File: src/rtl/wptr_full.sv
// ---------------------------------------------------------------------------
// wptr_full -- write-side pointer and status stage of the SpyBuffer async FIFO
//
// Runs entirely in the wclk domain. It keeps the binary write address and
// the Gray-coded write pointer that is sent to the read domain. From the
// already-synchronised Gray read pointer it derives registered full,
// almost-full, fill-level and sticky overflow indications.
//
// Parameters
//   ADDRSIZE   address bits; FIFO depth = 2**ADDRSIZE (>= 2)
//   AF_MARGIN  walmost_full asserts when free slots <= AF_MARGIN
//
// Ports
//   wclk          in   write-domain clock, rising edge
//   wrst_n        in   asynchronous active-low reset
//   winc          in   write request, honoured only while wfull = 0
//   wq2_rptr      in   synchronised Gray read pointer   [ADDRSIZE:0]
//   wovf_clr      in   synchronous clear of woverflow
//   waddr         out  memory write address (from wbin) [ADDRSIZE-1:0]
//   wptr          out  registered Gray write pointer     [ADDRSIZE:0]
//   wfull         out  registered full flag
//   walmost_full  out  registered almost-full flag
//   wcount        out  registered fill level 0..2**ADDRSIZE [ADDRSIZE:0]
//   woverflow     out  sticky: a write was attempted while full
// ---------------------------------------------------------------------------
module wptr_full #(
  parameter int ADDRSIZE  = 4,
  parameter int AF_MARGIN = 2
) (
  input  logic                wclk,
  input  logic                wrst_n,
  input  logic                winc,
  input  logic [ADDRSIZE:0]   wq2_rptr,
  input  logic                wovf_clr,
  output logic [ADDRSIZE-1:0] waddr,
  output logic [ADDRSIZE:0]   wptr,
  output logic                wfull,
  output logic                walmost_full,
  output logic [ADDRSIZE:0]   wcount,
  output logic                woverflow
);

  localparam int PW = ADDRSIZE + 1;

  // Fill level at or above which walmost_full asserts.
  localparam logic [PW-1:0] AF_LEVEL = PW'((1 << ADDRSIZE) - AF_MARGIN);

  logic [PW-1:0] wbin;
  logic [PW-1:0] wbinnext;
  logic [PW-1:0] wgraynext;
  logic [PW-1:0] rbin;
  logic [PW-1:0] fill_next;
  logic [PW-1:0] full_pattern;
  logic          wen;
  logic          wfull_next;
  logic          walmost_full_next;
  logic          woverflow_next;

  // A write is accepted only if the registered full flag is low, so a
  // request arriving in the cycle full is about to drop is still refused.
  assign wen       = winc & ~wfull;
  assign wbinnext  = wbin + {{ADDRSIZE{1'b0}}, wen};
  assign wgraynext = (wbinnext >> 1) ^ wbinnext;

  // Gray-to-binary: each binary bit is the XOR of the Gray bits from
  // itself up to the MSB. Computed per bit without a ripple chain.
  always_comb begin
    rbin = '0;
    for (int i = 0; i < PW; i++) begin
      rbin[i] = ^(wq2_rptr >> i);
    end
  end

  // Full when the write pointer is exactly one lap ahead of the read
  // pointer: in Gray code that is the top two bits inverted, rest equal.
  assign full_pattern = {~wq2_rptr[ADDRSIZE:ADDRSIZE-1], wq2_rptr[ADDRSIZE-2:0]};

  // Modulo-2**PW difference; the pointers are never more than one lap
  // apart, so this lands in 0..2**ADDRSIZE.
  assign fill_next = wbinnext - rbin;

  assign wfull_next        = (wgraynext == full_pattern);
  assign walmost_full_next = (fill_next >= AF_LEVEL);

  // Set has priority over clear when both happen in the same cycle.
  assign woverflow_next = (winc & wfull) | (woverflow & ~wovf_clr);

  always_ff @(posedge wclk or negedge wrst_n) begin
    if (!wrst_n) begin
      wbin         <= '0;
      wptr         <= '0;
      wfull        <= 1'b0;
      walmost_full <= 1'b0;
      wcount       <= '0;
      woverflow    <= 1'b0;
    end else begin
      wbin         <= wbinnext;
      wptr         <= wgraynext;
      wfull        <= wfull_next;
      walmost_full <= walmost_full_next;
      wcount       <= fill_next;
      woverflow    <= woverflow_next;
    end
  end

  // The address for the write happening this cycle comes from the
  // current binary pointer.
  assign waddr = wbin[ADDRSIZE-1:0];

endmodule

File: config.mk
export PLATFORM = ihp-sg13g2
export DESIGN_NAME = wptr_full
export DESIGN_NICKNAME = d
export VERILOG_FILES = /design/src/rtl/wptr_full.sv
export SDC_FILE = /design/constraint.sdc
export NUM_CORES = 1
export LEC_CHECK = 0
export BUFFER_PORTS_ARGS = -buffer_cell sg13g2_buf_2
export CAP_MARGIN = 20
export CORE_AREA = 20 20 89 92
export CTS_CLUSTER_DIAMETER = 100
export CTS_CLUSTER_SIZE = 6
export DETAILED_ROUTE_END_ITERATION = 7
export DIE_AREA = 0 0 109 112
export MAX_ROUTING_LAYER = Metal4
export PLACE_DENSITY = 0.71
export SETUP_SLACK_MARGIN = 0.4
export SYNTH_ARGS = -nofsm -noshare
export SYNTH_HDL_FRONTEND = slang
export SYNTH_SLANG_ARGS = --single-unit
File: constraint.sdc
create_clock -name wclk -period 4 [get_ports wclk]
set_clock_uncertainty 0.1 [all_clocks]
set_input_delay 0.4 -clock wclk [delete_from_list [all_inputs] [get_ports wclk]]
set_output_delay 0.4 -clock wclk [all_outputs]
set_load 0.01 [all_outputs]
Word level (Yosys, flattened, before mapping)
Index checks and enable logic that the tools add are counted.
{ "op_classes": {"bitwise_logic": 8, "n_lt_le_gt_ge": 1, "n_eq_ne": 1, "add_sub_neg": 2, "n_reduce_logical": 5} }
{ "op_table": {"columns": ["operator", "count"], "rows": [
  ["parity 5 bit", 5],
  ["adder 5 x 1 -> 5 bit", 1],
  ["equality test 5 bit", 1],
  [">= comparator 5 x 4 -> 1 bit (second input constant)", 1],
  ["subtractor 5 bit", 1],
  ["bitwise XOR 4 x 5 -> 5 bit", 1],
  ["AND 1 bit", 3],
  ["NOT 1 bit", 2],
  ["NOT 2 bit", 1],
  ["bitwise OR 1 bit", 1]
]} }
{ "totals": {"inputBits": 9, "reg_bits": 18, "out_inout_bits": 17} }

Logic depth before layout (Yosys ltp)
Gate-level depths: netlist of run 1.
{ "depth": {"word_depth": 5, "mapped_depth": 10} }

Worst setup path before layout of run 1
Ideal clock, no wire load.
{ "synth_path": {"path_type": "input port to flip-flop", "startpoint": "input port wq2_rptr[3]", "endpoint": "register wcount[4]", "path_buffers": 1, "required_time_ps": 3773, "setup_ps": 127, "stages": 9, "setup_slack_ps": 2275, "arrival_time_ps": 1499, "path_cell_list": "buf_16 -> xnor2_1 -> xnor2_1 -> nor2_1 -> o21ai_1 -> nand2_2 -> o21ai_1 -> a22oi_1 -> xnor2_1"} }
{ "synth_via": {"elab_chain_len": 2, "elab_cells_between_ends": 5} }
{ "synth_lines": {"columns": ["element", "line", "text"], "rows": [
  ["from (decl)", "33", "input logic [ADDRSIZE:0] wq2_rptr,"],
  ["parity 5 bit", "70", "rbin[i] = ^(wq2_rptr >> i);"],
  ["subtractor 5 bit (*)", "80", "assign fill_next = wbinnext - rbin;"],
  ["net fill_next[4]", "52", "logic [PW-1:0] fill_next;"],
  ["to (signal assigned)", "101", "wcount <= fill_next;"],
  ["to (decl)", "39", "output logic [ADDRSIZE:0] wcount,"]
]} }
The timed path passes the listed nets; every way through them passes the cells marked *.

Final worst setup path of run 1
{ "layout_path": {"startpoint": "register wbin[0]", "endpoint": "register walmost_full"} }
{ "layout_via": {"elab_chain_len": 3} }
{ "layout_lines": {"columns": ["element", "line", "text"], "rows": [
  ["from (decl)", "48", "logic [PW-1:0] wbin;"],
  ["from (signal assigned)", "97", "wbin <= wbinnext;"],
  ["adder 5 x 1 -> 5 bit", "62", "assign wbinnext = wbin + {{ADDRSIZE{1'b0}}, wen};"],
  ["net wbinnext[3]", "49", "logic [PW-1:0] wbinnext;"],
  ["subtractor 5 bit", "80", null],
  [">= comparator 5 x 4 -> 1 bit", "83", "assign walmost_full_next = (fill_next >= AF_LEVEL);"],
  ["net walmost_full_next", "56", "logic walmost_full_next;"],
  ["to (signal assigned)", "100", "walmost_full <= walmost_full_next;"],
  ["to (decl)", "38", "output logic walmost_full,"]
]} }
The timed path passes the listed nets, and every way through them passes these cells.

==> results.yml, run 1 <==
run_status:
  outcome: "complete, no violations"
pwr:
  ir_drop_mv: 3.66
  power_density_nw_per_um2: 372
  total_power_mw: 0.907
  leakage_nw: 151
synth:
  ys_ff_latch: 17
  synth-compound-area-share_pct: 16.3
  syn_area_per_cell_sq_um: 15.3
  seq_area_frac_synth_pct: 37.9
  synth_area_sq_um: 2200
  synthMuxAreaShare_pct: 3.38
  ys_types: 31
  synth_xor_area_share_pct: 16.5
  yosys_warnings: 1
  synth_simple_gate_area_share_pct: 18.8
  syn_nets: 153
  syn_inst: 144
  synth_top_flop_cell: "dfrbpq_1"
  synth_comb_area_leader: "simple AND/OR/NAND/NOR gates"
timing:
  drv_fanout: 0
  rsz0062_at_grt: "no"
  max_freq_ghz: 0.523
  fin_ws_ns: 2.09
  finalMaxSlewViolations: 0
  min_period_over_period_pct: 47.8
  finalCriticalPeriod_ns: 1.91
  tns_ns: 0
  hold_violations: 0
  max_slew_margin_pct: 87.9
  worst_pin_slew_ns: 0.305
  final-setup-viol-count: 0
die:
  die_area_sq_um: 12200
  num_io_pins: 26
  die_h_um: 112
  rows: 18
  tapCellCount: 0
  initial_utilization_pct: 47.1
  core-area_sq_um: 4670
  die_w_um: 109
setup_path:
  cp-start-kind: "flop"
  reg2reg_to: "walmost_full"
  cpPeakStageDelay_ns: 0.27
  crit_fanout: 8
  required_ns: 3.96
  regToRegSetupSlack_ns: 2.09
  crit_buf_inv: 1
  worstSetupPathType: "reg2reg"
  regToRegStartpoint: "wbin[0]"
  reg2regPathDepth: 8
  cp_slowest_cell: "dfrbpq_1"
  crit_arrival_ns: 1.87
  path_cells: "nand3b_1 > nor3_2 > xnor2_1 > inv_1 > and4_1 > a221oi_1 > a21oi_1 > a22oi_1"
  cpLargestDelayFamily: "simple AND/OR/NAND/NOR gates"
  end_kind: "flop"
global_routing:
  grt_pass1_vias: 1065
  antenna_found_initial: 0
  grt_pass1_wl_mm: 6.65
  grtUsageTotal_pct: 6.89
  grt_max_degree: 9
  grt-ovfl-total: 0
layout:
  fill_cells: 273
  fin_nets: 185
  drive_gt1_share_pct: 20.9
  area_delta_synth_final_pct: 10.9
  final_cell_mix: "buf_2, xnor2_1, a21oi_1, dfrbpq_1, inv_1"
  final_common_cell: "buf_2"
  antennaDiodeCount: 0
detailed_routing:
  avgRoutedWirePerCell_um: 23.0
  drc: 0
  ant_nets: 0
  vias: 1053
  drt_wl_total_mm: 4.07
  firstDrtPassIters: 4
  dr.first_iter.drc_count: 70
  drt-vias-per-instance: 5.95
clocking:
  clk_path_buf_depth: 2
  cts_sinks: 17
  clock_latency_ns: 0.19
  clock_tree.root_cell: "buf_2"
  cts-buffers-inserted: 5
  clkTransAtPathRegs_ns: 0.06
  htree_levels: 2
  cts_tree: "done"
  cts_setup_buffers: 0
  ctsResizeCount: 0
  hold_buffers: 0
place:
  place_ws_ns: 1.94
  gp_congestion: 0.634
  hpwlAfterDp_mm: 3.22
  port_buffers: 25
worst_hold_path:
  hold_path.class: "reg2reg"
  min_path_cells: 2
  hp-start: "woverflow"
  hold_end: "woverflow"
job:
  drv_cap: 0
-- layer usage --
metal / global-route usage (%) / routed length, um / vias up
Metal4: 0 / 87 / 0
Metal2: 14.1 / 2360 / 462
Metal1: - / - / 569
Metal5: - / 0 / -
Metal3: 6.62 / 1620 / 22
-- registers in the layout, summed over array words and instances (netlist names) --
| name | cells |
|---|---|
| wcount | 5 |
| woverflow | 1 |
| wptr | 4 |
| wbin | 5 |
| walmost_full | 1 |
| wfull | 1 |
-- metrics by stage --
step | utilization (%) | cells | hold WS (ns) | area [sq um]
after detailed placement | 50.9 | 169 | 0.192 | 2380
final | 52.2 | 177 | 0.210 | 2440
after global routing | 52.2 | 177 | 0.238 | 2440
after floorplan | - | 144 | 0.204 | 2200
after global placement | 50.9 | 169 | 0.188 | 2380
after CTS | 52.2 | 177 | 0.208 | 2440
-- cells in the mapped netlist, drive strengths merged (4+ instances only) --
master | n | share of area (%)
nand3 | 4 | 1.7
dfrbpq | 17 | 38
xnor2 | 22 | 15
o21ai | 8 | 3.3
buf | 5 | 3.9
nand2 | 4 | 1.5
a22oi | 7 | 3.5
and2 | 5 | 2.1
a21oi | 18 | 7.7
nor2 | 15 | 5.0
mux2 | 4 | 3.4
nor3 | 5 | 2.4
inv | 13 | 3.2
-- tightest hold or removal path, stage by stage, from the launching register on --
cell and delay (ns):
dfrbpq_1 0.19, a22oi_1 0.06, inv_1 0.03
-- report_power, final --
group | internal (mW) | switching (mW) | total, mW
Sequential | 0.351 | 0.0367 | 0.388
Combinational | 0.199 | 0.253 | 0.451
Clock | 0.0271 | 0.0405 | 0.0678
-- how the worst max path moves through the flow --
stage / cells after the start / start / slack [ns] / end
6_report: 8 / wbin[0] / 2.09 / walmost_full
5_1_grt: 9 / wbin[1] / 1.90 / walmost_full
4_1_cts: 8 / wbin[0] / 2.08 / walmost_full
3_5_place_dp: 9 / winc / 1.94 / walmost_full
3_3_place_gp: 9 / winc / 1.96 / walmost_full
2_1_floorplan: 9 / wq2_rptr[3] / 2.27 / wcount[4]
-- final cells by class --
type | instances | area [sq um] | share of cell area [%]
Multi-Input combinational cell | 109 | 1210 | 49.6
Sequential cell | 17 | 833 | 34.2
Timing Repair Buffer | 30 | 263 | 10.8
Inverter | 13 | 70.8 | 2.90
Clock buffer | 5 | 45.4 | 1.86
Clock inverter | 3 | 16.3 | 0.670
-- logic make-up (layout without fill, tap and decap cells) --
| logic type | after synthesis | in the layout |
|---|---|---|
| flip-flops | 17 | 17 |
| AO/OA/AOI/OAI | 36 | 36 |
| multiplexers | 4 | 4 |
| buffers and inverters | 18 | 51 |
| XOR/XNOR | 25 | 25 |
| AND/OR/NAND/NOR | 44 | 44 |
No activity file was read; power rests on OpenSTA's default activity.
==> inputs of run 2 (changes only) <==
Settings changed: PLACE_DENSITY 0.71 to 0.74.
Clock period 4 ns to 1.75 ns, I/O delays scaled along.
==> results.yml, run 2 (synthesis results as in run 1) <==
layout:
  drive_gt1_share_pct: 28.0
  final_util_pct: 59.4
  largestRegisters: "wbin (5), wcount (5), wptr (4)"
  fill_cells: 261
  final_cell_mix: "buf_2, buf_1, xnor2_1"
  area_delta_synth_final_pct: 26.2
  antennaDiodeCount: 0
  fin_nets: 219
  final_common_cell: "buf_2"
  final_cell_count_no_fill: 211
pwr:
  power_density_nw_per_um2: 852
  ir_drop_mv: 7.14
  leakage_nw: 134
timing:
  finalMaxSlewViolations: 0
  max_freq_ghz: 0.647
  tns_ns: 0
  rsz0062_at_grt: "yes"
  max_slew_margin_pct: 90.1
  min_period_over_period_pct: 88.3
  finalCriticalPeriod_ns: 1.54
  worst_pin_slew_ns: 0.248
  final-setup-viol-count: 0
  drv_fanout: 0
  hold_violations: 0
die:
  num_io_pins: 26
  initial_utilization_pct: 47.1
  rows: 18
  tapCellCount: 0
  die_w_um: 109
  core-area_sq_um: 4670
  die_area_sq_um: 12200
  die_h_um: 112
job:
  drv_cap: 0
clocking:
  cts-buffers-inserted: 5
  hold_buffers: 0
  clock_latency_ns: 0.19
  clk_path_buf_depth: 2
  cts_sinks: 17
  clkTransAtPathRegs_ns: 0.05
  htree_levels: 2
  clock_tree.root_cell: "buf_2"
  cts_tree: "done"
detailed_routing:
  vias: 1278
  dr.first_iter.drc_count: 90
  avgRoutedWirePerCell_um: 23.0
  drt_wl_total_mm: 4.85
  firstDrtPassIters: 4
  ant_nets: 0
  drc: 0
  drt-vias-per-instance: 6.06
global_routing:
  grtUsageTotal_pct: 7.57
  grt_max_degree: 9
  antenna_found_initial: 0
  grt_pass1_vias: 1198
  grt-ovfl-total: 0
  grt_pass1_wl_mm: 7.37
place:
  port_buffers: 25
  placed_cells: 176
  hpwlAfterDp_mm: 3.36
  gp_congestion: 0.640
setup_path:
  reg2regPathDepth: 10
  worstSetupPathType: "reg2reg"
  crit_fanout: 6
  cp-start-kind: "flop"
  crit_arrival_ns: 1.52
  reg2reg_to: "wcount[4]"
  required_ns: 1.73
  regToRegSetupSlack_ns: 0.21
  regToRegStartpoint: "wfull"
  end_kind: "flop"
worst_hold_path:
  hold_path.class: "in2async"
run_status:
  outcome: "complete, no violations"
run 2: what timing repair did:
action | in CTS | in global routing
hold endpoints to repair | 0 | 0
gates cloned | 0 | 0
resized for setup | 8 | 7
setup endpoints to repair | 6 | 5
pin swaps | 16 | 8
setup buffers | 20 | 7
run 2: where the power goes:
| group | internal [mW] | switching, mW |
|---|---|---|
| Combinational | 0.628 | 0.699 |
| Sequential | 0.809 | 0.0772 |
| Clock | 0.0618 | 0.0906 |
run 2: area by class of cell:
| class | count | area [sq um] | area share, % |
|---|---|---|---|
| timing repair buffer | 64 | 548 | 19.7 |
| sequential | 17 | 838 | 30.2 |
| inverter | 13 | 76.2 | 2.75 |
| clock inverter | 3 | 16.3 | 0.588 |
| clock buffer | 5 | 45.4 | 1.63 |
| multi-input combinational | 109 | 1250 | 45.1 |
run 2: worst max-delay path by stage:
stage / slack (ns) / from / to
2_1_floorplan: 0.24 / wbin[0] / walmost_full
3_3_place_gp: 0.04 / winc / wcount[4]
3_5_place_dp: 0.02 / winc / wcount[4]
4_1_cts: 0.29 / wbin[0] / walmost_full
5_1_grt: 0.12 / wfull / wcount[4]
6_report: 0.21 / wfull / wcount[4]
run 2: critical path: stages (launching register included):
cell and delay (ns):
dfrbpq_2 0.20, nor2b_2 0.11, xor2_1 0.14, buf_2 0.13
o21ai_1 0.08, o21ai_1 0.05, buf_2 0.13, nand2_2 0.10
o21ai_1 0.14, a22oi_1 0.12, xnor2_1 0.11
run 2: metal layers:
layer | GRT usage, % | vias to the layer above | wire, um
Metal5 | - | - | 0
Metal3 | 7.29 | 82 | 1820
Metal1 | - | 641 | -
Metal2 | 15.4 | 555 | 2660
Metal4 | 0.0813 | 0 | 365
run 2: per-stage QoR:
| step | power [mW] | cell area, sq um | hold slack [ns] | setup WS [ns] |
|---|---|---|---|---|
| finish | 2.37 | 2780 | 0.0517 | 0.205 |
| global route | 2.52 | 2780 | 0.0301 | 0.120 |
| CTS | 2.27 | 2700 | 0.0433 | 0.291 |
| detailed placement | 1.96 | 2430 | 0.206 | 0.0155 |
| global placement | 1.92 | 2430 | 0.187 | 0.0360 |
| floorplan | 1.65 | 2210 | 0.172 | 0.239 |
==> inputs of run 3 (changes only) <==
--- a/constraint.sdc
+++ b/constraint.sdc
@@ -4,2 +4,2 @@
 set_output_delay 0.175 -clock wclk [all_outputs]
-set_load 0.01 [all_outputs]
+set_load 0.1 [all_outputs]
==> results.yml, run 3 (synthesis results as in run 1) <==
clocking:
  clock_tree.root_cell: "buf_2"
  clkTransAtPathRegs_ns: 0.07
  cts-buffers-inserted: 5
  htree_levels: 2
  clock_latency_ns: 0.20
  cts_sinks: 17
  cts_tree: "done"
  clk_path_buf_depth: 2
detailed_routing:
  drt_wl_total_mm: 4.71
  dr.first_iter.drc_count: 123
  avgRoutedWirePerCell_um: 23.3
  drc: 0
  ant_nets: 0
  firstDrtPassIters: 4
  drt-vias-per-instance: 6.02
  vias: 1217
run_status:
  outcome: "complete, no violations"
layout:
  multi_input_area_sq_um: 1260
  ff_latch_area_sq_um: 840
  final_cell_count_no_fill: 202
  final_cell_mix: "buf_2, xnor2_1, buf_1"
  antennaDiodeCount: 0
  drive_gt1_share_pct: 30.7
  final_common_cell: "buf_2"
  largestRegisters: "wbin (5), wcount (5), wptr (4)"
  final_cell_area_sq_um: 2720
  area_delta_synth_final_pct: 23.6
  fill_cells: 269
  fin_nets: 210
worst_hold_path:
  hold_path.class: "in2async"
place:
  placed_cells: 175
  gp_congestion: 0.657
  postPlaceCellArea_sq_um: 2430
  port_buffers: 25
  hpwlAfterDp_mm: 3.39
setup_path:
  required_ns: 1.70
  regToRegSetupSlack_ns: 0.17
  cp-start-kind: "flop"
  setup.worst_path.start: "wfull"
  crit_fanout: 6
  reg2reg_to: "walmost_full"
  crit_end: "walmost_full"
  reg2regPathDepth: 11
  worstSetupPathType: "reg2reg"
  regToRegStartpoint: "wfull"
  crit_arrival_ns: 1.54
  end_kind: "flop"
global_routing:
  grt_pass1_vias: 1124
  grt-ovfl-total: 0
  grtUsageTotal_pct: 7.59
  antenna_found_initial: 0
  grt_max_degree: 9
  grt_pass1_wl_mm: 7.29
timing:
  timing.hold.ws_ns: 0.0598
  final-setup-viol-count: 0
  min_period_over_period_pct: 90.4
  rsz0062_at_grt: "yes"
  max_freq_ghz: 0.632
  hold_violations: 0
  finalMaxSlewViolations: 0
  tns_ns: 0
  worst_pin_slew_ns: 0.224
  max_slew_margin_pct: 91.1
  finalCriticalPeriod_ns: 1.58
  drv_fanout: 0
pwr:
  p_comb_share_pct: 64.2
  ir_drop_mv: 7.03
  power_switching_mw: 1.44
  internal_power_mw: 1.47
  power_density_nw_per_um2: 1070
  leakage_nw: 136
  seq_power_share_pct: 30.5
  pwr-share-clk_pct: 5.3
  switching_share_pct: 49.4
die:
  num_io_pins: 26
  tapCellCount: 0
  rows: 18
  core-area_sq_um: 4670
  die_w_um: 109
  die_h_um: 112
  initial_utilization_pct: 47.1
  die_area_sq_um: 12200
job:
  drv_cap: 0
[run 3: layout make-up]
type | count | share of cell area, %
multi-input combinational | 109 | 46.4
inverter | 13 | 2.67
sequential | 17 | 30.9
clock buffer | 5 | 1.67
clock inverter | 3 | 0.601
timing repair buffer | 55 | 17.8
[run 3: metal layers]
layer	GRT usage [%]	routed length, um
Metal2	16.1	2670
Metal3	6.91	1840
Metal4	0	205
Metal5	-	0
[run 3: how the worst min path moves through the flow]
stage | endpoint | depth (start not counted) | startpoint
global placement | woverflow | 2 | woverflow
detailed placement | wptr[0] | 1 | wbin[1]
CTS | wfull | 1 | wrst_n
finish | wfull | 1 | wrst_n
global route | wfull | 1 | wrst_n
floorplan | walmost_full | 0 | wrst_n
[run 3: metrics by stage]
step	worst slack [ns]	util (%)	power [mW]
2_1_floorplan	0.0454	-	2.25
3_3_place_gp	0.0986	52.1	2.52
3_5_place_dp	0.0302	52.1	2.56
4_1_cts	0.228	56.9	2.85
5_1_grt	0.0694	58.2	3.06
6_report	0.168	58.2	2.91
[run 3: power groups by stage]
stage	Sequential, mW	Combinational (mW)	Clock, mW
final	0.889	1.87	0.155
after global routing	0.899	1.98	0.175
after CTS	0.888	1.81	0.157
after detailed placement	0.897	1.67	0
after global placement	0.888	1.63	0
after floorplan	1.51	0.740	0
[run 3: timing repair]
item,CTS,global route
setup buffers,14,5
pin swaps,19,6
cloned,0,0
hold buffers,0,0
resized for setup,10,5
endpoints found under the setup margin,5,5
[run 3: critical path, stage by stage, from the launching register on]
cell	delay (ns)
dfrbpq_2	0.21
nand3b_1	0.11
buf_4	0.11
xnor2_1	0.10
inv_1	0.07
o21ai_1	0.06
o21ai_1	0.12
buf_8	0.11
and2_2	0.10
a221oi_1	0.17
a21oi_1	0.10
a22oi_1	0.08
